This run uses the ASAP7 PDK with modified .lib files. The gates' delay, capacitance and power values were changed, so the results differ from those of the original ASAP7. The other PDK files (.lef, .gds, wire RC) are unchanged.

**src/rtl/trap_ctrl.sv**
```systemverilog
// trap_ctrl: machine-mode trap and counter state holder.
// Owns mstatus.MIE/MPIE, mepc, mcause, mtval, mcycle and minstret, performs
// trap entry and mret, and hands the resulting PC redirect to fetch through
// a valid/ready handshake.
module trap_ctrl #(
   parameter int unsigned RESET_PC_UNUSED = 0
) (
   input  logic        clk,
   input  logic        rst,
   input  logic        csr_we,
   input  logic        mie_next,
   input  logic        mpie_next,
   input  logic [31:0] mepc_next,
   input  logic [31:0] mcause_next,
   input  logic [31:0] mtval_next,
   input  logic [63:0] mcycle_next,
   input  logic [63:0] minstret_next,
   input  logic        mcycle_inhibit,
   input  logic        minstret_inhibit,
   input  logic [29:0] mtvec_base,
   input  logic        mtie,
   input  logic        msie,
   input  logic        meie,
   input  logic        mtip,
   input  logic        msip,
   input  logic        meip,
   input  logic        exc_valid,
   input  logic [3:0]  exc_cause,
   input  logic [31:0] exc_pc,
   input  logic [31:0] exc_tval,
   input  logic        mret,
   input  logic        retire,
   input  logic        boundary,
   input  logic [31:0] boundary_pc,
   output logic        redirect_valid,
   output logic [31:0] redirect_pc,
   input  logic        redirect_ready,
   output logic        mie,
   output logic        mpie,
   output logic [31:0] mepc,
   output logic [31:0] mcause,
   output logic [31:0] mtval,
   output logic [63:0] mcycle,
   output logic [63:0] minstret
);

   // Reserved parameter: no behaviour is attached to any value.
   if (RESET_PC_UNUSED != 0) begin : g_reset_pc_reserved
   end

   typedef enum logic {
      S_RUN,
      S_REDIRECT
   } state_t;

   state_t     state;
   logic       irq_pend;
   logic       irq_take;
   logic       csr_acc;
   logic [3:0] irq_code;

   // Interrupt selection and arbitration of csr_we against higher-priority events.
   always_comb begin
      irq_pend = boundary && mie && ((meip && meie) || (msip && msie) || (mtip && mtie));
      irq_code = 4'd7;
      if (meip && meie)
         irq_code = 4'd11;
      else if (msip && msie)
         irq_code = 4'd3;
      irq_take = (state == S_RUN) && !exc_valid && !mret && irq_pend;
      csr_acc  = (state == S_RUN) && csr_we && !exc_valid && !mret && !irq_pend;
   end

   // Trap/return state machine, CSR writes and free-running counters.
   always_ff @(posedge clk) begin
      if (rst) begin
         state          <= S_RUN;
         redirect_valid <= 1'b0;
         redirect_pc    <= '0;
         mie            <= 1'b0;
         mpie           <= 1'b0;
         mepc           <= '0;
         mcause         <= '0;
         mtval          <= '0;
         mcycle         <= '0;
         minstret       <= '0;
      end else begin
         case (state)
            S_RUN: begin
               if (exc_valid) begin
                  mepc           <= {exc_pc[31:2], 2'b00};
                  mcause         <= {28'b0, exc_cause};
                  mtval          <= exc_tval;
                  mpie           <= mie;
                  mie            <= 1'b0;
                  redirect_pc    <= {mtvec_base, 2'b00};
                  redirect_valid <= 1'b1;
                  state          <= S_REDIRECT;
               end else if (mret) begin
                  mie            <= mpie;
                  mpie           <= 1'b1;
                  redirect_pc    <= mepc;
                  redirect_valid <= 1'b1;
                  state          <= S_REDIRECT;
               end else if (irq_take) begin
                  mepc           <= {boundary_pc[31:2], 2'b00};
                  mcause         <= {1'b1, 27'b0, irq_code};
                  mtval          <= '0;
                  mpie           <= mie;
                  mie            <= 1'b0;
                  redirect_pc    <= {mtvec_base, 2'b00};
                  redirect_valid <= 1'b1;
                  state          <= S_REDIRECT;
               end else if (csr_acc) begin
                  mie            <= mie_next;
                  mpie           <= mpie_next;
                  mepc           <= mepc_next;
                  mcause         <= mcause_next;
                  mtval          <= mtval_next;
               end
            end
            S_REDIRECT: begin
               if (redirect_ready) begin
                  redirect_valid <= 1'b0;
                  state          <= S_RUN;
               end
            end
            default: begin
               redirect_valid <= 1'b0;
               state          <= S_RUN;
            end
         endcase

         if (csr_acc) begin
            mcycle   <= mcycle_next;
            minstret <= minstret_next;
         end else begin
            if (!mcycle_inhibit)
               mcycle <= mcycle + 64'd1;
            if (retire && !minstret_inhibit)
               minstret <= minstret + 64'd1;
         end
      end
   end

endmodule

```
**config.mk**
```make
export PLATFORM = asap7
export DESIGN_NAME = trap_ctrl
export DESIGN_NICKNAME = d
export VERILOG_FILES = /design/src/rtl/trap_ctrl.sv
export SDC_FILE = /design/constraint.sdc
export NUM_CORES = 1
export LEC_CHECK = 0
export ABC_AREA = 1
export BC_NLDM_LIB_FILES = /design/modified/asap7sc7p5t_AO_RVT_FF_nldm_211120.lib /design/modified/asap7sc7p5t_INVBUF_RVT_FF_nldm_220122.lib /design/modified/asap7sc7p5t_OA_RVT_FF_nldm_211120.lib /design/modified/asap7sc7p5t_SIMPLE_RVT_FF_nldm_211120.lib /design/modified/asap7sc7p5t_SEQ_RVT_FF_nldm_220123.lib
export BUFFER_PORTS_ARGS = -buffer_cell BUFx2_ASAP7_75t_R
export CELL_PAD_IN_SITES_DETAIL_PLACEMENT = 0
export CELL_PAD_IN_SITES_GLOBAL_PLACEMENT = 1
export CORE_MARGIN = 1.5
export CORE_UTILIZATION = 37
export CORNER = BC
export CTS_CLUSTER_DIAMETER = 50
export DETAILED_ROUTE_END_ITERATION = 12
export GPL_ROUTABILITY_DRIVEN = 0
export PLACE_DENSITY_LB_ADDON = 0.1
export SLEW_MARGIN = 10
export SYNTH_ARGS = -nofsm -noshare
export SYNTH_HDL_FRONTEND = slang
export SYNTH_SLANG_ARGS = --single-unit
export TNS_END_PERCENT = 100
```
**constraint.sdc**
```tcl
# times in ps, capacitances in fF
create_clock -name clk -period 255 [get_ports clk]
set_input_delay 25.5 -clock clk [delete_from_list [all_inputs] [get_ports clk]]
set_output_delay 25.5 -clock clk [all_outputs]
set_load 1 [all_outputs]
```
**asap7_excerpts/config.mk**
```make
# Excerpt of asap7/config.mk
# A value set with ?= is a default, which the design's own settings replace.
export DONT_USE_CELLS          = *x1p*_ASAP7* *xp*_ASAP7*
export DONT_USE_CELLS          += SDF* ICG*
export IO_PLACER_H             ?= M4
export IO_PLACER_V             ?= M5
export MIN_ROUTING_LAYER       ?= M2
export MIN_CLK_ROUTING_LAYER   ?= M4
export MAX_ROUTING_LAYER       ?= M7
```
**asap7_excerpts/tech.lef**
```lef
# Excerpt of asap7/lef/asap7_tech_1x_201209.lef
LAYER M2
  TYPE ROUTING ;
  DIRECTION HORIZONTAL ;
  WIDTH 0.018 ;
  PITCH 0.045 0.036 ;
END M2
LAYER M3
  TYPE ROUTING ;
  DIRECTION VERTICAL ;
  PITCH 0.036 ;
  WIDTH 0.018 ;
END M3
LAYER M4
  TYPE ROUTING ;
  DIRECTION HORIZONTAL ;
  PITCH 0.048 ;
  WIDTH 0.024 ;
END M4
LAYER M5
  TYPE ROUTING ;
  DIRECTION VERTICAL ;
  PITCH 0.048 ;
  WIDTH 0.024 ;
END M5
LAYER M6
  TYPE ROUTING ;
  DIRECTION HORIZONTAL ;
  PITCH 0.064 ;
  WIDTH 0.032 ;
END M6
LAYER M7
  TYPE ROUTING ;
  DIRECTION VERTICAL ;
  PITCH 0.064 ;
  WIDTH 0.032 ;
  TYPE ROUTING ;
  DIRECTION VERTICAL ;
END M7
# Excerpt of asap7/lef/asap7sc7p5t_28_R_1x_220121a.lef
SITE asap7sc7p5t
  CLASS CORE ;
  SIZE 0.054 BY 0.270 ;
END asap7sc7p5t
```
**asap7_excerpts/setRC.tcl**
```tcl
# Excerpt of asap7/setRC.tcl
# kohm/um and fF/um, for estimates until the routed wires are extracted.
set_layer_rc -layer M2 -resistance 4.62311E-02 -capacitance 1.84542E-01
set_layer_rc -layer M3 -resistance 3.63251E-02 -capacitance 1.53955E-01
set_layer_rc -layer M4 -resistance 2.03083E-02 -capacitance 1.89434E-01
set_layer_rc -layer M5 -resistance 1.93005E-02 -capacitance 1.71593E-01
set_layer_rc -layer M6 -resistance 1.18619E-02 -capacitance 1.76146E-01
set_layer_rc -layer M7 -resistance 1.25311E-02 -capacitance 1.47030E-01
set_wire_rc -signal -resistance 3.23151E-02 -capacitance 1.73323E-01
set_wire_rc -clock -resistance 5.13971E-02 -capacitance 1.44549E-01
```
**asap7_excerpts/modified/cells.lib**
```liberty
/* modified .lib: these are not the original PDK's values */
/* Excerpt of the modified library that the flow read. It holds, for a selection of cell families,
   the type with the most instances after synthesis (run 1). It also covers part of the worst setup
   path after synthesis (run 1). Delay tables are given for some arcs of that path, cut to the rows
   and columns near its slews and loads. Further tables are examples, with their first few index
   points only. Units and nominal conditions, the same in each file, are given once. Other cells,
   attributes and tables are omitted. */
/* /design/modified/asap7sc7p5t_AO_RVT_FF_nldm_211120.lib (modified) */
library (asap7sc7p5t_AO_RVT_FF_nldm_211120) {
  delay_model : table_lookup;
  capacitive_load_unit (1,ff);
  leakage_power_unit : "1pW";
  time_unit : "1ps";
  voltage_unit : "1V";
  nom_voltage : 0.77;
  lu_table_template (delay_template_7x7_x1) {
    variable_1 : input_net_transition;
    variable_2 : total_output_net_capacitance;
  }
  power_lut_template (power_template_7x7_x1) {
    variable_1 : input_transition_time;
    variable_2 : total_output_net_capacitance;
  }
  cell (AOI21x1_ASAP7_75t_R) {
    area : 0.11664;
    leakage_power () {
      value : 93.7194;
    }
    pin (Y) {
      direction : output;
      function : "(!A1 * !B) + (!A2 * !B)";
      timing () {
        related_pin : "A2";
        timing_sense : negative_unate;
        timing_type : combinational;
        cell_rise (delay_template_7x7_x1) {
          index_1 ("10, 20, 40");
          index_2 ("0.36, 0.72");
          values ( \
            "6.989, 7.89791", \
            "8.45544, 9.52605", \
            "10.5781, 11.8682" \
          );
        }
      }
      internal_power () {
        related_pin : "B";
        when : "(!A1 * !A2)";
        rise_power (power_template_7x7_x1) {
          index_1 ("5, 10");
          index_2 ("0.36, 0.72");
          values ( \
            "0.376768, 0.382315", \
            "0.370427, 0.373505" \
          );
        }
      }
    }
    pin (A1) {
      direction : input;
      capacitance : 1.153;
    }
    pin (A2) {
      direction : input;
      capacitance : 1.01349;
    }
    pin (B) {
      direction : input;
      capacitance : 1.15471;
    }
  }
}
/* /design/modified/asap7sc7p5t_INVBUF_RVT_FF_nldm_220122.lib (modified) */
library (asap7sc7p5t_INVBUF_RVT_FF_nldm_211120) {
  lu_table_template (delay_template_7x7_x1) {
    variable_1 : input_net_transition;
    variable_2 : total_output_net_capacitance;
  }
  cell (BUFx2_ASAP7_75t_R) {
    area : 0.0729;
    leakage_power () {
      value : 80.8901;
    }
    pin (Y) {
      direction : output;
      function : "A";
      timing () {
        related_pin : "A";
        timing_sense : positive_unate;
        timing_type : combinational;
        cell_rise (delay_template_7x7_x1) {
          index_1 ("5, 10, 20");
          index_2 ("1.44, 2.88");
          values ( \
            "13.8596, 16.3575", \
            "15.525, 18.0165", \
            "18.4763, 20.9522" \
          );
        }
      }
    }
    pin (A) {
      direction : input;
      capacitance : 0.4097;
    }
  }
  cell (INVx1_ASAP7_75t_R) {
    area : 0.04374;
    leakage_power () {
      value : 31.9639;
    }
    pin (Y) {
      direction : output;
      function : "!A";
      timing () {
        related_pin : "A";
        timing_sense : negative_unate;
        timing_type : combinational;
        cell_fall (delay_template_7x7_x1) {
          index_1 ("20, 40");
          index_2 ("0.72, 1.44, 2.88");
          values ( \
            "10.7156, 14.6307, 20.6768", \
            "13.4655, 18.744, 26.9198" \
          );
        }
      }
    }
    pin (A) {
      direction : input;
      capacitance : 0.485438;
    }
  }
}
/* /design/modified/asap7sc7p5t_OA_RVT_FF_nldm_211120.lib (modified) */
library (asap7sc7p5t_OA_RVT_FF_nldm_211120) {
  lu_table_template (delay_template_7x7_x1) {
    variable_1 : input_net_transition;
    variable_2 : total_output_net_capacitance;
  }
  cell (OA21x2_ASAP7_75t_R) {
    area : 0.10206;
    leakage_power () {
      value : 140.888;
    }
    pin (Y) {
      direction : output;
      function : "(A1 * B) + (A2 * B)";
      timing () {
        related_pin : "A1";
        timing_sense : positive_unate;
        timing_type : combinational;
        cell_rise (delay_template_7x7_x1) {
          index_1 ("5, 10, 20");
          index_2 ("1.44, 2.88");
          values ( \
            "15.4645, 17.9666", \
            "16.9095, 19.4122", \
            "19.68, 22.1569" \
          );
        }
      }
    }
    pin (A1) {
      direction : input;
      capacitance : 0.630724;
    }
    pin (A2) {
      direction : input;
      capacitance : 0.66146;
    }
    pin (B) {
      direction : input;
      capacitance : 0.649047;
    }
  }
}
/* /design/modified/asap7sc7p5t_SIMPLE_RVT_FF_nldm_211120.lib (modified) */
library (asap7sc7p5t_SIMPLE_RVT_FF_nldm_250407) {
  lu_table_template (delay_template_7x7) {
    variable_1 : input_net_transition;
    variable_2 : total_output_net_capacitance;
  }
  power_lut_template (power_template_7x7) {
    variable_1 : input_transition_time;
    variable_2 : total_output_net_capacitance;
  }
  cell (AND2x2_ASAP7_75t_R) {
    area : 0.08748;
    cell_leakage_power : 119.72;
    leakage_power () {
      value : 119.72;
    }
    pin (Y) {
      direction : output;
      function : "(A * B)";
      timing () {
        related_pin : "A";
        timing_sense : positive_unate;
        timing_type : combinational;
        cell_rise (delay_template_7x7) {
          index_1 ("5, 10");
          index_2 ("1.44, 2.88, 5.76");
          values ( \
            "19.4975, 22.8361, 28.5951", \
            "20.7989, 24.1343, 29.8858" \
          );
        }
      }
    }
    pin (A) {
      direction : input;
      capacitance : 0.588148;
    }
    pin (B) {
      direction : input;
      capacitance : 0.600091;
    }
  }
  cell (NAND2x1_ASAP7_75t_R) {
    area : 0.08748;
    cell_leakage_power : 127.79;
    leakage_power () {
      value : 127.79;
    }
    pin (Y) {
      direction : output;
      function : "(!A) + (!B)";
      internal_power () {
        related_pin : "B";
        rise_power (power_template_7x7) {
          index_1 ("5, 10, 20");
          index_2 ("0.72, 1.44");
          values ( \
            "0.419567, 0.458722", \
            "0.38267, 0.416641", \
            "0.369626, 0.389949" \
          );
        }
      }
    }
    pin (A) {
      direction : input;
      capacitance : 0.776866;
    }
    pin (B) {
      direction : input;
      capacitance : 0.777996;
    }
  }
  cell (NAND3x1_ASAP7_75t_R) {
    area : 0.16038;
    pin (Y) {
      direction : output;
      function : "(!A) + (!B) + (!C)";
      timing () {
        related_pin : "B";
        timing_sense : negative_unate;
        timing_type : combinational;
        cell_fall (delay_template_7x7) {
          index_1 ("10, 20, 40");
          index_2 ("0.72, 1.44, 2.88");
          values ( \
            "6.65331, 8.10662, 10.7161", \
            "7.72443, 9.40932, 12.4087", \
            "8.99668, 11.1521, 14.8122" \
          );
        }
      }
    }
    pin (A) {
      direction : input;
      capacitance : 1.02289;
    }
    pin (B) {
      direction : input;
      capacitance : 0.995011;
    }
    pin (C) {
      direction : input;
      capacitance : 0.960055;
    }
  }
  cell (NOR2x1_ASAP7_75t_R) {
    area : 0.08748;
    cell_leakage_power : 71.5617;
    leakage_power () {
      value : 71.5617;
    }
    pin (Y) {
      direction : output;
      function : "(!A * !B)";
    }
    pin (A) {
      direction : input;
      capacitance : 0.795291;
    }
    pin (B) {
      direction : input;
      capacitance : 0.806059;
    }
  }
  cell (NOR2x2_ASAP7_75t_R) {
    area : 0.1458;
    pin (Y) {
      direction : output;
      function : "(!A * !B)";
      timing () {
        related_pin : "A";
        timing_sense : negative_unate;
        timing_type : combinational;
        cell_fall (delay_template_7x7) {
          index_1 ("10, 20, 40, 80");
          index_2 ("2.88, 5.76");
          values ( \
            "14.9862, 20.0708", \
            "19.0092, 24.6563", \
            "24.5404, 31.8677", \
            "31.9035, 41.5453" \
          );
        }
      }
    }
    pin (A) {
      direction : input;
      capacitance : 1.53907;
    }
    pin (B) {
      direction : input;
      capacitance : 1.6254;
    }
  }
  cell (OR2x2_ASAP7_75t_R) {
    area : 0.08748;
    cell_leakage_power : 156.995;
    leakage_power () {
      value : 156.995;
    }
    pin (Y) {
      direction : output;
      function : "(A) + (B)";
      timing () {
        related_pin : "A";
        timing_sense : positive_unate;
        timing_type : combinational;
        cell_rise (delay_template_7x7) {
          index_1 ("5, 10, 20");
          index_2 ("1.44, 2.88, 5.76");
          values ( \
            "15.9977, 18.6357, 23.286", \
            "17.7457, 20.3768, 25.0358", \
            "21.0402, 23.6712, 28.3179" \
          );
        }
      }
    }
    pin (A) {
      direction : input;
      capacitance : 0.407624;
    }
    pin (B) {
      direction : input;
      capacitance : 0.40615;
    }
  }
  cell (XOR2x2_ASAP7_75t_R) {
    area : 0.16038;
    cell_leakage_power : 197.15;
    leakage_power () {
      value : 197.15;
    }
    pin (Y) {
      direction : output;
      function : "(A * !B) + (!A * B)";
      timing () {
        related_pin : "A";
        timing_sense : non_unate;
        timing_type : combinational;
        cell_rise (delay_template_7x7) {
          index_1 ("5, 10, 20");
          index_2 ("1.44, 2.88, 5.76");
          values ( \
            "27.2262, 30.2733, 35.4604", \
            "28.9557, 32.0076, 37.1937", \
            "31.9635, 35.018, 40.2072" \
          );
        }
      }
    }
    pin (A) {
      direction : input;
      capacitance : 0.716995;
    }
    pin (B) {
      direction : input;
      capacitance : 0.778853;
    }
  }
}
/* /design/modified/asap7sc7p5t_SEQ_RVT_FF_nldm_220123.lib (modified) */
library (asap7sc7p5t_SEQ_RVT_FF_nldm_220123) {
  lu_table_template (delay_template_7x7) {
    variable_1 : input_net_transition;
    variable_2 : total_output_net_capacitance;
  }
  power_lut_template (passive_power_template_7x1) {
    variable_1 : input_transition_time;
  }
  cell (DFFHQNx1_ASAP7_75t_R) {
    area : 0.2916;
    leakage_power () {
      value : 235.089;
    }
    pin (QN) {
      direction : output;
      function : "IQN";
      timing () {
        related_pin : "CLK";
        timing_sense : non_unate;
        timing_type : rising_edge;
        cell_rise (delay_template_7x7) {
          index_1 ("5, 10, 20");
          index_2 ("0.72, 1.44, 2.88");
          values ( \
            "45.5691, 50.0664, 57.4194", \
            "47.6925, 52.1361, 59.4975", \
            "51.1538, 55.6538, 63.0054" \
          );
        }
      }
    }
    pin (CLK) {
      direction : input;
      capacitance : 0.381067;
      internal_power () {
        when : "(!D * !QN)";
        fall_power (passive_power_template_7x1) {
          index_1 ("5, 10");
          values ( \
            "0.737237, 0.731286" \
          );
        }
      }
    }
    pin (D) {
      direction : input;
      capacitance : 0.453585;
    }
    ff (IQN,IQNN) {
      clocked_on : "CLK";
      next_state : "!D";
    }
  }
}
```
The following results are with the modified .lib, not the original.
; Word-level counts from Yosys, hierarchy flattened
; Index checks and enable logic that the tools add are counted.
[word_totals]
memories = 0
mem_bits_ro = 0
ram_bits = 0
output_inout_bits = 259
in_bits = 372
latchBits = 0
register_bits = 260
word_cells = 83
[op_classes]
mul = 0
bitwise = 1
div_mod_pow = 0
n_addsub = 2
eq_ne = 4
muxes = 39
n_lt_le_gt_ge = 0
shifts = 0
n_reduce_logical = 27
[op_table]
columns = cell, count
row1 = 32-bit 2-to-1 mux, 15
row2 = 64-bit 2-to-1 mux, 4
row3 = "64-bit by 1-bit adder with 64-bit output, second input constant", 2
row4 = 1-bit 2-to-1 mux, 16
row5 = 1-bit logical AND, 13
row6 = 2-bit AND reduction, 3
row7 = 3-bit nonzero test, 2
row8 = 1-bit logical NOT, 4
row9 = 4-bit 2-to-1 mux, 1
row10 = "2-bit != test, second input constant", 2
row11 = "4-bit != test, second input constant", 1
row12 = 1-bit one-hot mux with 2 select lines, 2
row13 = 4-bit nonzero test, 1
row14 = 3-bit 2-to-1 mux, 1
row15 = 3-bit AND reduction, 1
row16 = 1-bit logical OR, 2
row17 = "2-bit by 1-bit != test with 1-bit output, second input constant", 1
row18 = 2-bit nonzero test, 1
row19 = 1-bit NOT, 1

; Logic depth before layout (Yosys ltp)
; Gate-level depths: netlist (run 1).
[depth]
ltp_word = 10
depth_mapped = 13
mapped_depth_nobuf = 11

; Least setup slack after synthesis (run 1)
; No wires, ideal clock.
[synth_path]
path_type = reg-to-reg
startpoint = reg minstret[0]
endpoint = reg minstret[44]
required_ps = 235.3
path_stages_with_launch = 11
slack_ps = -9.5
arrival_ps = 244.8
path_buffers = 0
synth_period_minus_slack_ps = 264.5
setup_ps = 19.7
cell_sequence = DFFHQNx1 -> NOR2x1 -> NAND2x1 -> NOR2x2 -> NAND2x1 -> NOR2x1 -> NAND2x1 -> INVx1 -> NAND2x1 -> NAND3x1 -> AOI21x1
[synth_via]
elab_chain_len = 3
[synth_rtl]
columns = element, line_no
row1 = from (decl), 44  ; output logic [63:0] minstret
row2 = from (signal assigned), 136  ; minstret <= minstret_next;
row3 = from (signal assigned), 141  ; minstret <= minstret + 64'd1;
row4 = 64-bit by 1-bit adder with 64-bit output, 141
row5 = 64-bit 2-to-1 mux, 140  ; if (retire && !minstret_inhibit)
row6 = 64-bit 2-to-1 mux, 134  ; if (csr_acc) begin
; Every way passes these cells. The select of a mux whose other input is x is not followed.
; A chain may end at the register's enable or synchronous reset.

; Worst setup path in the final report (run 1)
[layout_path]
startpoint = reg mie
endpoint = reg mepc[7]
[layout_via]
elab_chain_len = 6
elab_cells_between_ends = 10
cone_classes = mux: 3 / reduce/logical: 7
[layout_rtl]
columns = element, line_no
row1 = from (decl), 38  ; output logic mie,
row2 = from (signal assigned), 100  ; mie <= mpie;
row3 = from (signal assigned), 115  ; mie <= mie_next;
row4 = 1-bit logical AND * (2 in a row), 64  ; irq_pend = boundary && mie && ((meip && meie) || (msip && msie) || (mtip && mtie));
row5 = 1-bit logical NOT / 1-bit logical AND (equally long branches), "71, 70"
row6 = 1-bit logical AND / 32-bit 2-to-1 mux (equally long branches), "71, 105"
row7 = 3-bit nonzero test (no source line) / 32-bit 2-to-1 mux (equally long branches), n/a
row8 = 3-bit AND reduction (no source line) / 32-bit 2-to-1 mux (equally long branches), n/a
row9 = to (signal assigned), 91  ; mepc <= {exc_pc[31:2], 2'b00};
row10 = to (signal assigned), 106  ; mepc <= {boundary_pc[31:2], 2'b00};
row11 = to (signal assigned), 117  ; mepc <= mepc_next;
row12 = to (decl), 40  ; output logic [31:0] mepc,
; Mark *: on every way between the ends. The rest lies on a longest branch, timed or not. The select of a mux whose other input is x is not followed.

; Cells and area after synthesis (run 1), for the excerpt's cell types
[synth_cell_usage]
columns = lib_cell, count, total_area_um2
row1 = NAND2x1, 646, 56.512
row2 = INVx1, 424, 18.546
row3 = AOI21x1, 288, 33.592
row4 = DFFHQNx1, 260, 75.816
row5 = NOR2x1, 230, 20.120
row6 = BUFx2, 145, 10.570
row7 = NAND3x1, 135, 21.651
row8 = OA21x2, 133, 13.574
row9 = XOR2x2, 24, 3.849
row10 = AND2x2, 17, 1.487
row11 = OR2x2, 14, 1.225
row12 = NOR2x2, 2, 0.292
row13 = types not in the excerpt (19), 298, 32.586
row14 = all cells, 2616, 289.821

; Cell delays on the worst setup path before layout (run 1)
; No wires, ideal clock.
[synth_launch]
path_type = reg-to-reg
launch_clk_at_ps = 0.0
[synth_arcs]
columns = lib_cell, pins, edge_in_out, input_transition_ps, load_fF, arc_delay_ps
row1 = DFFHQNx1, CLK -> QN, rise -> rise, 0.0, 2.03, 51.0
row2 = NOR2x1, A -> Y, rise -> fall, 28.2, 4.33, 33.0
row3 = NAND2x1, A -> Y, fall -> rise, 42.4, 3.25, 23.9
row4 = NOR2x2, A -> Y, rise -> fall, 28.3, 5.57, 27.2
row5 = NAND2x1, B -> Y, fall -> rise, 32.6, 0.77, 11.1
row6 = NOR2x1, A -> Y, rise -> fall, 12.3, 4.38, 26.3
row7 = NAND2x1, B -> Y, fall -> rise, 38.4, 4.56, 24.8
row8 = INVx1, A -> Y, rise -> fall, 31.8, 2.33, 21.6
row9 = NAND2x1, B -> Y, fall -> rise, 26.7, 1.00, 11.1
row10 = NAND3x1, B -> Y, rise -> fall, 12.4, 1.01, 7.5
row11 = AOI21x1, A2 -> Y, fall -> rise, 10.1, 0.45, 7.2
[synth_path_end]
arrival_ps = 244.8
required_ps = 235.3
slack_ps = -9.5

The following results are with the modified .lib, not the original.
==> qor.csv, run 1 <==
metric,value,unit
Site Rows,103,
Yosys top cell by area,DFFHQNx1,
die width,31.0,µm
Pwr per Cell Area,11300,nW/µm²
first-pass GRT wire length,14500,µm
RSZ-0062 raised after global routing,yes,
Die Area,960,µm²
CTS tree,done,
minimum clock period,251,ps
Ys Warns,1,
outcome,"finished, final reports clean",
Slew HR,0.318,
Die Ht,31.0,µm
Net Sw Frac,0.239,
clock tree buffer depth,3,
Final Skew,6.32,ps
cell internal pwr,3660,µW
leak pwr,0.346,µW
Port-buffer cells,626,
proportion of layout cells with a drive suffix above 1,0.469,
crit-path max FO,22,
Routed Antenna Nets,0,
synthesized area,290,µm²
layout net count,4578,
DR pass1 iterations,4,
Post-synth top flop,DFFHQNx1,
VDD IR max,5570,µV
via count,28447,
"Reg clk slew, reported paths",13,ps
sequential share of power,0.358,
cell count after synthesis,2616,
total gr overflow,0,
Gate power share,0.301,
# setup viols final,0,
Synth area leaders,"DFFHQNx1 26%, NAND2x1 19%, AOI21x1 12%",
final period utilization,0.982,
number of distinct library cells after synthesis,31,
FMAX,3990,MHz
Setup Crit Path Kind,reg2reg,
io pins,631,
synthesized flop and latch total,260,
asr flop ratio synth,0,
Core ar.,778,µm²
initial core utilization,0.373,
crit end category,flop,
FF/Latch Area,75.8,µm²
area of the multi-input gates,184,µm²
post-synth top area share,0.262,
sequential-to-total area share from yosys stat,0.262,
later-pin clock latency in the skew report,70,ps
Tightest Pin Transition,218,ps
nature of the critical path startpoint,flop,
Worst EP arrival,302,ps
DRT Wirelength,10000,µm
vias in the first global route,26296,
mean routed wirelength per cell,2.23,µm
total power draw,4810,µW
required time worst endpoint,306,ps
DP HPWL,7790,µm
CTS buffer count,20,
Final Hold Viols,0,
final-layout fill cell count,4541,
initial DRC count,346,
Hold WS,1.60,ps
Hold WC Path Type,in2reg,
DR vias/cell,6.35,
htree depth,1,
Clock Power Share,0.341,
largest net degree at the start of global routing,90,
gr usage total,0.119,
Max Cap Viol,0,
clk root buf,BUFx8,
n_diodes,0,
DRC,0,
syn avg cell area,0.111,µm²
syn nets,2988,
P&R area growth vs syn,47.2,%
final-report max-slew violation count,0,
switching power,1150,µW
clock sink count,260,
[cells in the final DEF (no fill, tap or decap), drive strengths merged, types with 24 or more instances in the layout]
| cell | instances |
|---|---|
| BUF | 1752 |
| NAND2 | 647 |
| INV | 439 |
| AOI21 | 288 |
| DFFHQN | 260 |
| NOR2 | 232 |
| NAND3 | 135 |
| OA21 | 133 |
| OAI21 | 128 |
| AO21 | 93 |
| AOI22 | 25 |
| XOR2 | 24 |
[critical path, stage by stage (launching register included)]
cell      delay, ps
DFFHQNx1         57
INVx2            11
NAND2x1          10
INVx2            12
NAND2x1          11
BUFx6f           19
BUFx12f          23
OAI21x1           9
BUFx2            18
AOI21x1           7
BUFx2            20
OAI21x1           7
AOI21x1           8
[Yosys cell counts, types with 2 or more instances]
| cell | n |
|---|---|
| INVx2 | 6 |
| AOI22x1 | 25 |
| NOR2x1 | 230 |
| NOR2x2 | 2 |
| AOI21x1 | 288 |
| NAND2x1 | 646 |
| OR4x1 | 3 |
| BUFx2 | 145 |
| BUFx3 | 11 |
| AND2x2 | 17 |
| AO21x1 | 93 |
| OA211x2 | 2 |
| OR2x2 | 14 |
| AOI211x1 | 5 |
| NOR3x1 | 3 |
| OR3x1 | 6 |
| OA21x2 | 133 |
| OAI21x1 | 128 |
| AOI221x1 | 3 |
| AO221x1 | 3 |
| DFFHQNx1 | 260 |
| XOR2x2 | 24 |
| INVx1 | 424 |
| AND3x1 | 4 |
| NAND3x1 | 135 |
[power groups by stage]
stage                     clock, µW  sequential [µW]  combinational, µW
after floorplan                   0             1760                649
after global placement            0             1770               1060
after detailed placement          0             1770               1060
after CTS                      1660             1720               1340
after global routing           1710             1730               1510
final                          1640             1720               1450
[path summary, 6_finish.rpt]
kind	start	to	slack, ps	cells after the start
worst max register to register	mie	mepc[7]	4	12
worst max-delay path	mie	mepc[7]	4	12
worst min-delay path	mepc_next[11]	mepc[11]	2	7
worst min register to register	redirect_valid	redirect_valid	44	1
[layer usage]
layer  track usage  wire length [µm]
M2           0.275              3960
M3           0.225              4440
M4          0.0535              1180
M5          0.0289               416
M6               0                 0
M7               0                 0
[sequential cells by signal, indices dropped and copies added, names as in the netlist]
signal,count
mcause,32
mcycle,64
mepc,32
mie,1
minstret,64
mpie,1
mtval,32
redirect_pc,32
redirect_valid,1
state,1
[final cells by class]
| class | count | share of cell area |
|---|---|---|
| repair buffers | 1725 | 0.308 |
| clock inverters | 9 | 0.00188 |
| multi-input cells | 1769 | 0.432 |
| flip-flops and latches | 260 | 0.178 |
| clock buffers | 27 | 0.0179 |
| inverters | 430 | 0.0449 |
| well taps | 258 | 0.0176 |
[metrics by stage]
step | worst slack [ps] | cell area, µm² | instances | utilization | TNS [ps]
2_1_floorplan | 1.88 | 290 | 2616 | - | 0
3_3_place_gp | 6.41 | 349 | 3523 | 0.449 | 0
3_5_place_dp | 5.03 | 349 | 3523 | 0.449 | 0
4_1_cts | 0.911 | 410 | 4275 | 0.527 | 0
5_1_grt | -3.74 | 427 | 4478 | 0.548 | -5.13
6_report | 4.47 | 427 | 4478 | 0.548 | 0
[timing repair]
action / 4_1_cts / 5_1_grt
hold buffers: 716 / 188
endpoints found under the hold margin: 259 / 73
setup buffers: 0 / 15
gates resized for setup: 0 / 45
endpoints found under the setup margin: 0 / 168
[cells by family (layout without fill, tap and decap cells)]
| kind of cell | count (synthesis) | after routing | synth area share |
|---|---|---|---|
| compound gates | 683 | 683 | 0.264 |
| xor+xnor | 24 | 24 | 0.0133 |
| simple gates | 1062 | 1062 | 0.356 |
| flops | 260 | 260 | 0.262 |
| buf+inv | 587 | 2191 | 0.105 |
(Power assumes the default switching activity.)
==> run 2, diff against run 1 <==
--- a/config.mk
+++ b/config.mk
@@ -8,15 +8,13 @@
 export ABC_AREA = 1
 export BC_NLDM_LIB_FILES = /design/modified/asap7sc7p5t_AO_RVT_FF_nldm_211120.lib /design/modified/asap7sc7p5t_INVBUF_RVT_FF_nldm_220122.lib /design/modified/asap7sc7p5t_OA_RVT_FF_nldm_211120.lib /design/modified/asap7sc7p5t_SIMPLE_RVT_FF_nldm_211120.lib /design/modified/asap7sc7p5t_SEQ_RVT_FF_nldm_220123.lib
 export BUFFER_PORTS_ARGS = -buffer_cell BUFx2_ASAP7_75t_R
-export CELL_PAD_IN_SITES_DETAIL_PLACEMENT = 0
-export CELL_PAD_IN_SITES_GLOBAL_PLACEMENT = 1
 export CORE_MARGIN = 1.5
-export CORE_UTILIZATION = 37
+export CORE_UTILIZATION = 49
 export CORNER = BC
 export CTS_CLUSTER_DIAMETER = 50
 export DETAILED_ROUTE_END_ITERATION = 12
 export GPL_ROUTABILITY_DRIVEN = 0
-export PLACE_DENSITY_LB_ADDON = 0.1
+export PLACE_DENSITY = 0.79
 export SLEW_MARGIN = 10
 export SYNTH_ARGS = -nofsm -noshare
 export SYNTH_HDL_FRONTEND = slang
The following results are with the modified .lib, not the original.
==> run 2 against run 1 <==
  * The flow now finishes with violations (setup timing)
  * Maximum frequency fell by 3.9%
  * Die area fell by 22%
  * Cell count fell by 3.6%
  * Routed wire length rose by 13%
  * Critical path depth did not move
  * Design area fell by 1.8%
  * Critical endpoint is now mcause[0]
  * Largest power group unchanged
==> qor.csv, run 2 (synthesis results as in run 1) <==
metric,value,unit,change
Hold WC Path Type,in2reg,,
cell internal pwr,3670,µW,+0.46%
crit-path max FO,51,,+130%
Layout Cell Area excl Fill,419,µm²,-1.8%
area of the multi-input gates,184,µm²,+0.13%
initial core utilization,0.496,,+0.124
required time worst endpoint,313,ps,+7 ps
io pins,631,,unchanged
GR Layer Usage M4,0.0676,,+0.0140
Final Skew,4.99,ps,-1.33 ps
RSZ-0062 raised after global routing,yes,,
final period utilization,1.02,,+0.0400
proportion of layout cells with a drive suffix above 1,0.460,,-0.00930
Site Rows,89,,-14%
n_diodes,0,,unchanged
Routed Antenna Nets,0,,unchanged
DRC,0,,unchanged
DP HPWL,7110,µm,-8.7%
die width,27.3,µm,-12%
Core ar.,584,µm²,-25%
CTS tree,done,,
via count,30905,,+8.6%
M2 Wirelength,3180,µm,-20%
Clock Power Share,0.342,,about the same
"commonest non-fill, non-tap cells in the layout","1454 x BUFx2, 641 x NAND2x1, 414 x INVx1",,
switching power,1180,µW,+2.6%
DR pass1 iterations,6,,+2
R2R Setup Slk,-6,ps,-10 ps
# setup viols final,2,,+2
CTS buffer count,19,,-5.0%
clk root buf,BUFx8,,
Net Sw Frac,0.243,,+0.00384
Port-buffer cells,626,,unchanged
Tightest Pin Transition,244,ps,+25.9 ps
final-report max-slew violation count,0,,unchanged
mean routed wirelength per cell,2.61,µm,+17%
setup ws final,-5.74,ps,-10.2 ps
Final Non-Filler Cells,4318,,-3.6%
DR WL M3,5550,µm,+25%
later-pin clock latency in the skew report,68,ps,-2 ps
layout net count,4500,,-1.7%
largest net degree at the start of global routing,60,,-33%
Worst EP arrival,319,ps,+17 ps
Final Hold Viols,0,,unchanged
Inst Count DP,3443,,-2.3%
GR Util M2,0.325,,+0.0503
Die Area,746,µm²,-22%
outcome,"finished, violations left",,
failing checks,setup timing,,
Hold WS,4.19,ps,+2.60 ps
clock tree buffer depth,3,,unchanged
DR WL M4,1840,µm,+55%
minimum clock period,261,ps,+10.2 ps
instance area at placement,347,µm²,-0.62%
leak pwr,0.341,µW,-1.3%
DRT Wirelength,11300,µm,+13%
clock sink count,260,,unchanged
Setup Crit Path Kind,reg2reg,,
total gr overflow,0,,unchanged
gr usage total,0.161,,+0.0423
htree depth,1,,unchanged
first-pass GRT wire length,15400,µm,+5.6%
"commonest non-fill, non-tap cell in the layout",BUFx2,,
FMAX,3840,MHz,-3.9%
utilization after layout,0.717,,+0.169
Most Crowded Layer GR,M3,,
Gate power share,0.302,,about the same
sequential share of power,0.356,,-0.002
"Reg clk slew, reported paths",12,ps,about the same
vias in the first global route,28231,,+7.4%
final-layout fill cell count,2139,,-53%
VDD IR max,6460,µV,+16%
FF/Latch Area,75.8,µm²,about the same
top flop regs,"mcycle x64, minstret x64",,
nature of the critical path startpoint,flop,,
Slew HR,0.237,,-0.0808
M3 global-route usage,0.344,,+0.120
crit end category,flop,,
P&R area growth vs syn,44.5,%,
Pwr per Cell Area,11600,nW/µm²,+2.9%
Die Ht,27.3,µm,-12%
DR vias/cell,7.16,,+13%
Max Cap Viol,0,,unchanged
initial DRC count,600,,+73%
Total Neg Setup Slack,-9.37,ps,-9.37 ps
## run 2: worst paths after layout
kind / from / to / cells past startpoint
max: mie / mcause[0] / 12
min: minstret_next[37] / minstret[37] / 6
max reg2reg: mie / mcause[0] / 12
min reg2reg: redirect_valid / redirect_valid / 1
## run 2: area by class of cell
| class | instances | share of cell area |
|---|---|---|
| clock buffer | 29 | 0.0190 |
| clock inverter | 4 | 0.00139 |
| inverter | 430 | 0.0458 |
| multi-input combinational | 1769 | 0.440 |
| sequential | 260 | 0.181 |
| tap | 178 | 0.0124 |
| timing repair buffer | 1648 | 0.300 |
## run 2: per-layer routing
metal | vias to the layer above | part of all wire
M5 | 4 | 0.063
M1 | 11180 | -
M2 | 15860 | 0.28
M6 | 2 | 0
M7 | - | 0.000089
M4 | 582 | 0.16
M3 | 3277 | 0.49
## run 2: through the flow
step / setup WS (ps) / total power [µW]
finish: -5.74 / 4860
global route: -6.52 / 4930
CTS: 1.28 / 4720
detailed placement: 0.154 / 2830
global placement: 7.91 / 2820
floorplan: 1.88 / 2410
## run 2: repair_timing
item                                    CTS  global route
hold endpoints to repair                258            47
setup buffers                             0            14
resized for setup                         0            34
hold buffers                            696           132
endpoints found under the setup margin    0           169
## run 2: worst max-delay path, stage by stage (launching register included)
cell,delay [ps]
DFFHQNx1,57
INVx2,15
NAND2x1,9
INVx2,12
NAND2x1,9
OA21x2,20
BUFx10,22
AOI22x1,21
BUFx2,20
NAND2x1,6
BUFx2,15
AOI21x1,8
BUFx2,17
## run 2: power by group through the flow
stage | clock network (µW) | registers [µW] | logic [µW]
CTS | 1650 | 1720 | 1340
global placement | 0 | 1770 | 1050
finish | 1660 | 1730 | 1470
global route | 1700 | 1730 | 1500
floorplan | 0 | 1760 | 649
detailed placement | 0 | 1770 | 1060
